$ cat src/rtl/pr_timer_pkg.sv
// pr_timer_pkg: shared types and constants for the pr_timer bus timer
package pr_timer_pkg;
  typedef enum logic [1:0] {IDLE, LOAD, CNT, INT} timerState;
  localparam logic [1:0] CTRL = 2'd0;
  localparam logic [1:0] PRESET = 2'd1;
  localparam logic [1:0] COUNT = 2'd2;
  localparam int CTRL_EN = 0;
  localparam int CTRL_MODE_LO = 1;
  localparam int CTRL_MODE_HI = 2;
  localparam int CTRL_IM = 3;
  localparam logic [1:0] MODE_ONESHOT = 2'b00;
  localparam logic [1:0] MODE_RELOAD = 2'b01;
endpackage

$ cat src/rtl/pr_timer.sv
// pr_timer: programmable down-counting timer with one-shot/auto-reload interrupt
module pr_timer
  import pr_timer_pkg::*;
(
  input  logic        clk,
  input  logic        reset,
  input  logic        Sel,
  input  logic [1:0]  Addr,
  input  logic        WE,
  input  logic [31:0] DIn,
  output logic [31:0] DOut,
  output logic        IRQ
);
  logic [3:0] ctrl;
  logic [31:0] preset;
  logic [31:0] count;
  logic pending;
  timerState state;
  logic writeCtrl;
  logic writePreset;
  logic reload;
  logic setPend;
  logic clrPend;
  assign writeCtrl = Sel & WE & (Addr == CTRL);
  assign writePreset = Sel & WE & (Addr == PRESET);
  assign reload = ctrl[CTRL_MODE_HI:CTRL_MODE_LO] == MODE_RELOAD;
  assign setPend = (state == CNT) & ctrl[CTRL_EN] & (count <= 32'd1);
  assign clrPend = ((state == INT) & reload) | (~reload & (writeCtrl | writePreset));
  assign IRQ = ctrl[CTRL_IM] & pending;
  // registers, count FSM and pending flag; CPU CTRL writes override the one-shot Enable clear
  always_ff @(posedge clk) begin
    if (reset) begin
      ctrl <= '0;
      preset <= '0;
      count <= '0;
      pending <= 1'b0;
      state <= IDLE;
    end else begin
      if (writeCtrl) ctrl <= DIn[3:0];
      else if (state == INT && !reload) ctrl[CTRL_EN] <= 1'b0;
      if (writePreset) preset <= DIn;
      pending <= setPend | (pending & ~clrPend);
      case (state)
        IDLE: if (ctrl[CTRL_EN]) state <= LOAD;
        LOAD: begin
          count <= preset;
          state <= CNT;
        end
        CNT: begin
          if (!ctrl[CTRL_EN]) state <= IDLE;
          else if (count > 32'd1) count <= count - 32'd1;
          else begin
            count <= '0;
            state <= INT;
          end
        end
        INT: state <= reload ? LOAD : IDLE;
        default: state <= IDLE;
      endcase
    end
  end
  // read mux: combinational on Addr, reserved offset reads zero
  always_comb
    DOut = (Addr == CTRL) ? {28'b0, ctrl} :
           (Addr == PRESET) ? preset :
           (Addr == COUNT) ? count : 32'b0;
endmodule

$ cat config.mk
export PLATFORM = ihp-sg13g2
export DESIGN_NAME = pr_timer
export DESIGN_NICKNAME = d
export VERILOG_FILES = /design/src/rtl/pr_timer_pkg.sv /design/src/rtl/pr_timer.sv
export SDC_FILE = /design/constraint.sdc
export NUM_CORES = 1
export LEC_CHECK = 0
export BUFFER_PORTS_ARGS = -buffer_cell sg13g2_buf_4
export CORE_ASPECT_RATIO = 0.6
export CORE_UTILIZATION = 52
export DETAILED_ROUTE_END_ITERATION = 10
export PLACE_DENSITY = 0.75
export SLEW_MARGIN = 20
export SYNTH_ARGS = -nofsm -noshare
export SYNTH_HDL_FRONTEND = slang
export SYNTH_SLANG_ARGS = --single-unit
$ cat constraint.sdc
create_clock -name clk -period 4.1 [get_ports clk]
set_clock_uncertainty 0.1 [all_clocks]
set_input_delay 1.025 -clock clk [delete_from_list [all_inputs] [get_ports clk]]
set_output_delay 1.025 -clock clk [all_outputs]
set_load 0.1 [all_outputs]
* Yosys cells after proc, flatten, opt, wreduce, memory -nomap -nowiden *
Cells that the tools add are included.

operators by class
  $add $sub $neg = 1
  $lt $le $gt $ge = 2
  equality and inequality tests = 9
  muxes and demuxes = 13
  bitwise gates (word level) = 14
  reduce and logical (&&, ||, !) cells = 8

operator list
  operator                                                         number
  2-to-1 mux 32 bit                                                5
  case mux 32 bit (2 select lines)                                 1
  greater-than comparator 32 x 1 -> 1 bit (second input constant)  1
  <= comparator 32 x 1 -> 1 bit (second input constant)            1
  subtractor 32 x 1 -> 32 bit (second input constant)              1
  bitwise AND 1 bit                                                9
  case mux 2 bit (4 select lines)                                  1
  equality test 2 x 1 -> 1 bit (second input constant)             3
  equality test 2 bit (second input constant)                      3
  2-to-1 mux 2 bit                                                 3
  logical NOT 2 bit                                                2
  != test 2 bit (second input constant)                            2
  AND reduction 2 bit                                              2
  nonzero test 2 bit                                               2
  2-to-1 mux 1 bit                                                 3
  != test 3 bit (second input constant)                            1
  OR 1 bit                                                         3
  inverter 1 bit                                                   2
  logical AND 1 bit                                                1
  logical NOT 1 bit                                                1

word-level totals
  register bits after elaboration = 71
  output and inout port bits = 33

* Longest topological paths before layout *
  word-level depth = 8
  depth in mapped cells = 9

* Worst setup path after synthesis *
OpenSTA, ideal clock, no wires.

  kind = input port to output port
  from = input port Addr[1]
  to = output port DOut[0]
  data arrival time = 2010 ps
  required time = 2975 ps
  path slack = 965 ps
  stages on the path = 4
  cell sequence = buf_1 -> nor2b_1 -> a21oi_1 -> o21ai_1

between the ends
  longest elaborated chain between the ends = 4
  elaborated cells between the ends (all ways) = 6
  those cells by class = eq/ne (2); mux (3); reduce/logical (1)

ends and longest elaborated chain
  what                   RTL line        RTL
  from (decl)            pr_timer.sv:8   input logic [1:0] Addr,
  equality test 2 bit    pr_timer.sv:66  (Addr == COUNT) ? count : 32'b0;
  2-to-1 mux 32 bit      pr_timer.sv:66
  2-to-1 mux 32 bit      pr_timer.sv:65  (Addr == PRESET) ? preset :
  2-to-1 mux 32 bit (*)  pr_timer.sv:64  DOut = (Addr == CTRL) ? {28'b0, ctrl} :
  to (decl)              pr_timer.sv:11  output logic [31:0] DOut,

Mark *: on every way between the ends. The rest lies on a longest branch, timed or not.

* Worst setup path in the final report *
  from = input port Addr[1]
  to = output port DOut[19]

The elaborated chain is that of the path after synthesis.

==> flow_summary.toml <==
[status]
outcome = "finished with violations"
violations = "max-fanout violations"

[final_layout]
final_cell_mix = "nand2_1 (95), a21oi_1 (71), dfrbpq_1 (71), tiehi (71), buf_4 (70)"
drive_above_1_share = 0.131
n_fill_cell = 689
multiInputGateArea_sq_um = 3600
design_area_sq_um = 9930
fin_nets = 743
final_common_cell = "nand2_1"
register_area_sq_um = 3480
final_util = 0.700
layout-area-overhead-vs-synth_pct = 29.0
n_antenna_cell = 0

[pwr]
irDropWorstVdd_mv = 3.81
p_leak_nw = 329
p_per_area_nw_per_um2 = 192

[cts]
clkTransAtPathRegs_ns = 0.03
cts_max_path_buffers = 2
post-cts-setup-buffers = 0
clock_latency_ns = 0.30
root_buffer = "buf_8"
htree_levels = 4
hold_buffers = 0
cts_resized = 0
cts_buffers = 17
cts_tree = "built"
cts.sinks = 71

[grt]
grt_usage = 0.0990
grt_pass1_wl_um = 27800
antenna_found_initial = 0
grt_pass1_vias = 4221
grt_max_degree = 17
overflow = 0

[synth]
synthXorXnorAreaFrac = 0
synthMuxAreaShare = 0.00707
synth_comb_area_leader = "compound AO/OA/AOI/OAI gates"
synth-simple-area-share = 0.229
netlist_instances = 556
ys_seq_elements = 71
synthDistinctLibCells = 29
synth_compound_area_frac = 0.231
synth_area_sq_um = 7700
avgSynthCellArea_sq_um = 13.9
yosysWarnings = 1
ys_seq_area_frac = 0.452

[placed_design]
placed_cell_area_sq_um = 9140
place_congestion = 0.483
place_hpwl_um = 13800
numPortBuffers = 70

[detailed_routing]
routed-wl-metal4_um = 603
drt_iter0_drc = 350
ant_nets = 0
routed-wl-metal3_um = 8260
vias_per_cell = 5.97
vias = 4250
wl_metal2_um = 8710
drt-total-wl_um = 17700
drc = 0
wl_per_cell_um = 24.8
drt_first_pass_iters = 4

[hold_path]
hold_class = "reg2reg"

[timing]
fmax_mhz = 297
setup_viol = 0
max_slew_margin = 0.831
min_period_over_period = 0.821
fin_setup_tns_ns = 0
rsz0062_at_grt = "no"
fin_crit_ns = 3.37
final-max-slew-violation-count = 0
worstMarginPinSlew_ns = 0.424
hold_viol = 0
fanout_violations = 1

[floorplan]
start_util = 0.543
die-area_sq_um = 24800
taps = 0
ios = 71
fp-row-count = 24
die_h_um = 129
fp.dieW_um = 192
core_area_sq_um = 14200

[critical_path]
max_stage_delay_ns = 0.31
endpoint_kind = "output port"
r2r_setup_slack_ns = 2.15
crit_arrival_ns = 2.24
cp_cell_sequence = "buf_4, nor2b_1, buf_1, buf_1, a22oi_1, inv_1, buf_4"
path_buf_inv = 5
required_ns = 2.97
start_kind = "primary input"
critical_path_class = "in2out"
cp_slowest_cell = "nor2b_1"
crit_fanout = 8
path_delay_family = "buffers and inverters"

[job]
maxCapViolCount = 0
==> worst paths after layout <==
| check | cells past startpoint | startpoint | end |
|---|---|---|---|
| worst max-delay path | 7 | Addr[1] | DOut[19] |
| worst min-delay path | 2 | pending | pending |
| worst max register to register | 7 | count[0] | count[29] |
| worst min register to register | 2 | pending | pending |
==> Yosys cell counts, drive strengths merged <==
cell    count  area (sq um)
mux2        3          54.4
buf        50           381
a221oi      7           102
a21o        2          25.4
or3         5          63.5
and2        8          72.6
nand4       4          43.5
dfrbpq     71          3480
nand2      96           700
nor2b      12           109
a21oi      71           644
or4         1          14.5
or2         2          18.1
nand3b      3          38.1
nor2       22           163
nor4        9           142
and3        2          25.4
inv        44           240
o21ai      56           508
a22oi      46           499
tiehi       1          7.26
nor3       23           209
nand3       6          54.4
nand2b     12           109
==> worst register-to-register path, stage delays in order (launching register included) <==
cell and delay [ns]:
dfrbpq_1 0.19, buf_1 0.16, nor4_2 0.33, nand4_1 0.41, nor3_1 0.30, a21oi_1 0.13, o21ai_1 0.11, a221oi_1 0.09
==> through the flow <==
step                      instances  power [mW]  setup slack [ns]  hold slack, ns
after CTS                       712        1.91             0.763           0.205
after global routing            712        1.95             0.642           0.229
final                           712        1.90             0.733           0.201
after floorplan                 626        1.03             0.965           0.181
after global placement          686        1.07             0.818           0.201
after detailed placement        686        1.07             0.767           0.198
==> cells by family (layout without fill, tap and decap cells) <==
group / after synthesis / count (layout)
AO/OA/AOI/OAI: 182 / 182
buffers and inverters: 94 / 180
flip-flops: 71 / 71
multiplexers: 3 / 3
other: 1 / 71
AND/OR/NAND/NOR: 205 / 205
==> power by group <==
part           switching (mW)  internal [mW]
logic                  0.0677         0.0400
clock network           0.249          0.590
registers             0.00625          0.950
==> sequential cells by signal, summed over array words and instances (netlist names) <==
signal / cells
preset: 32
count: 32
pending: 1
state: 2
ctrl: 4
==> final cells by class <==
| class | count | share of cell area |
|---|---|---|
| Clock buffer | 17 | 0.0754 |
| Clock inverter | 9 | 0.00493 |
| Inverter | 44 | 0.0241 |
| Multi-Input combinational cell | 390 | 0.362 |
| Sequential cell | 71 | 0.350 |
| Tie cell | 71 | 0.0519 |
| Timing Repair Buffer | 110 | 0.132 |
==> layer usage <==
layer   track usage  part of all wire  vias up
Metal4            0             0.034        7
Metal3        0.162              0.47      133
Metal2        0.244              0.49     1902
Metal1            -                 -     2208
Metal5            0            0.0053        -
Note: power is estimated with default switching activity, not from simulation.
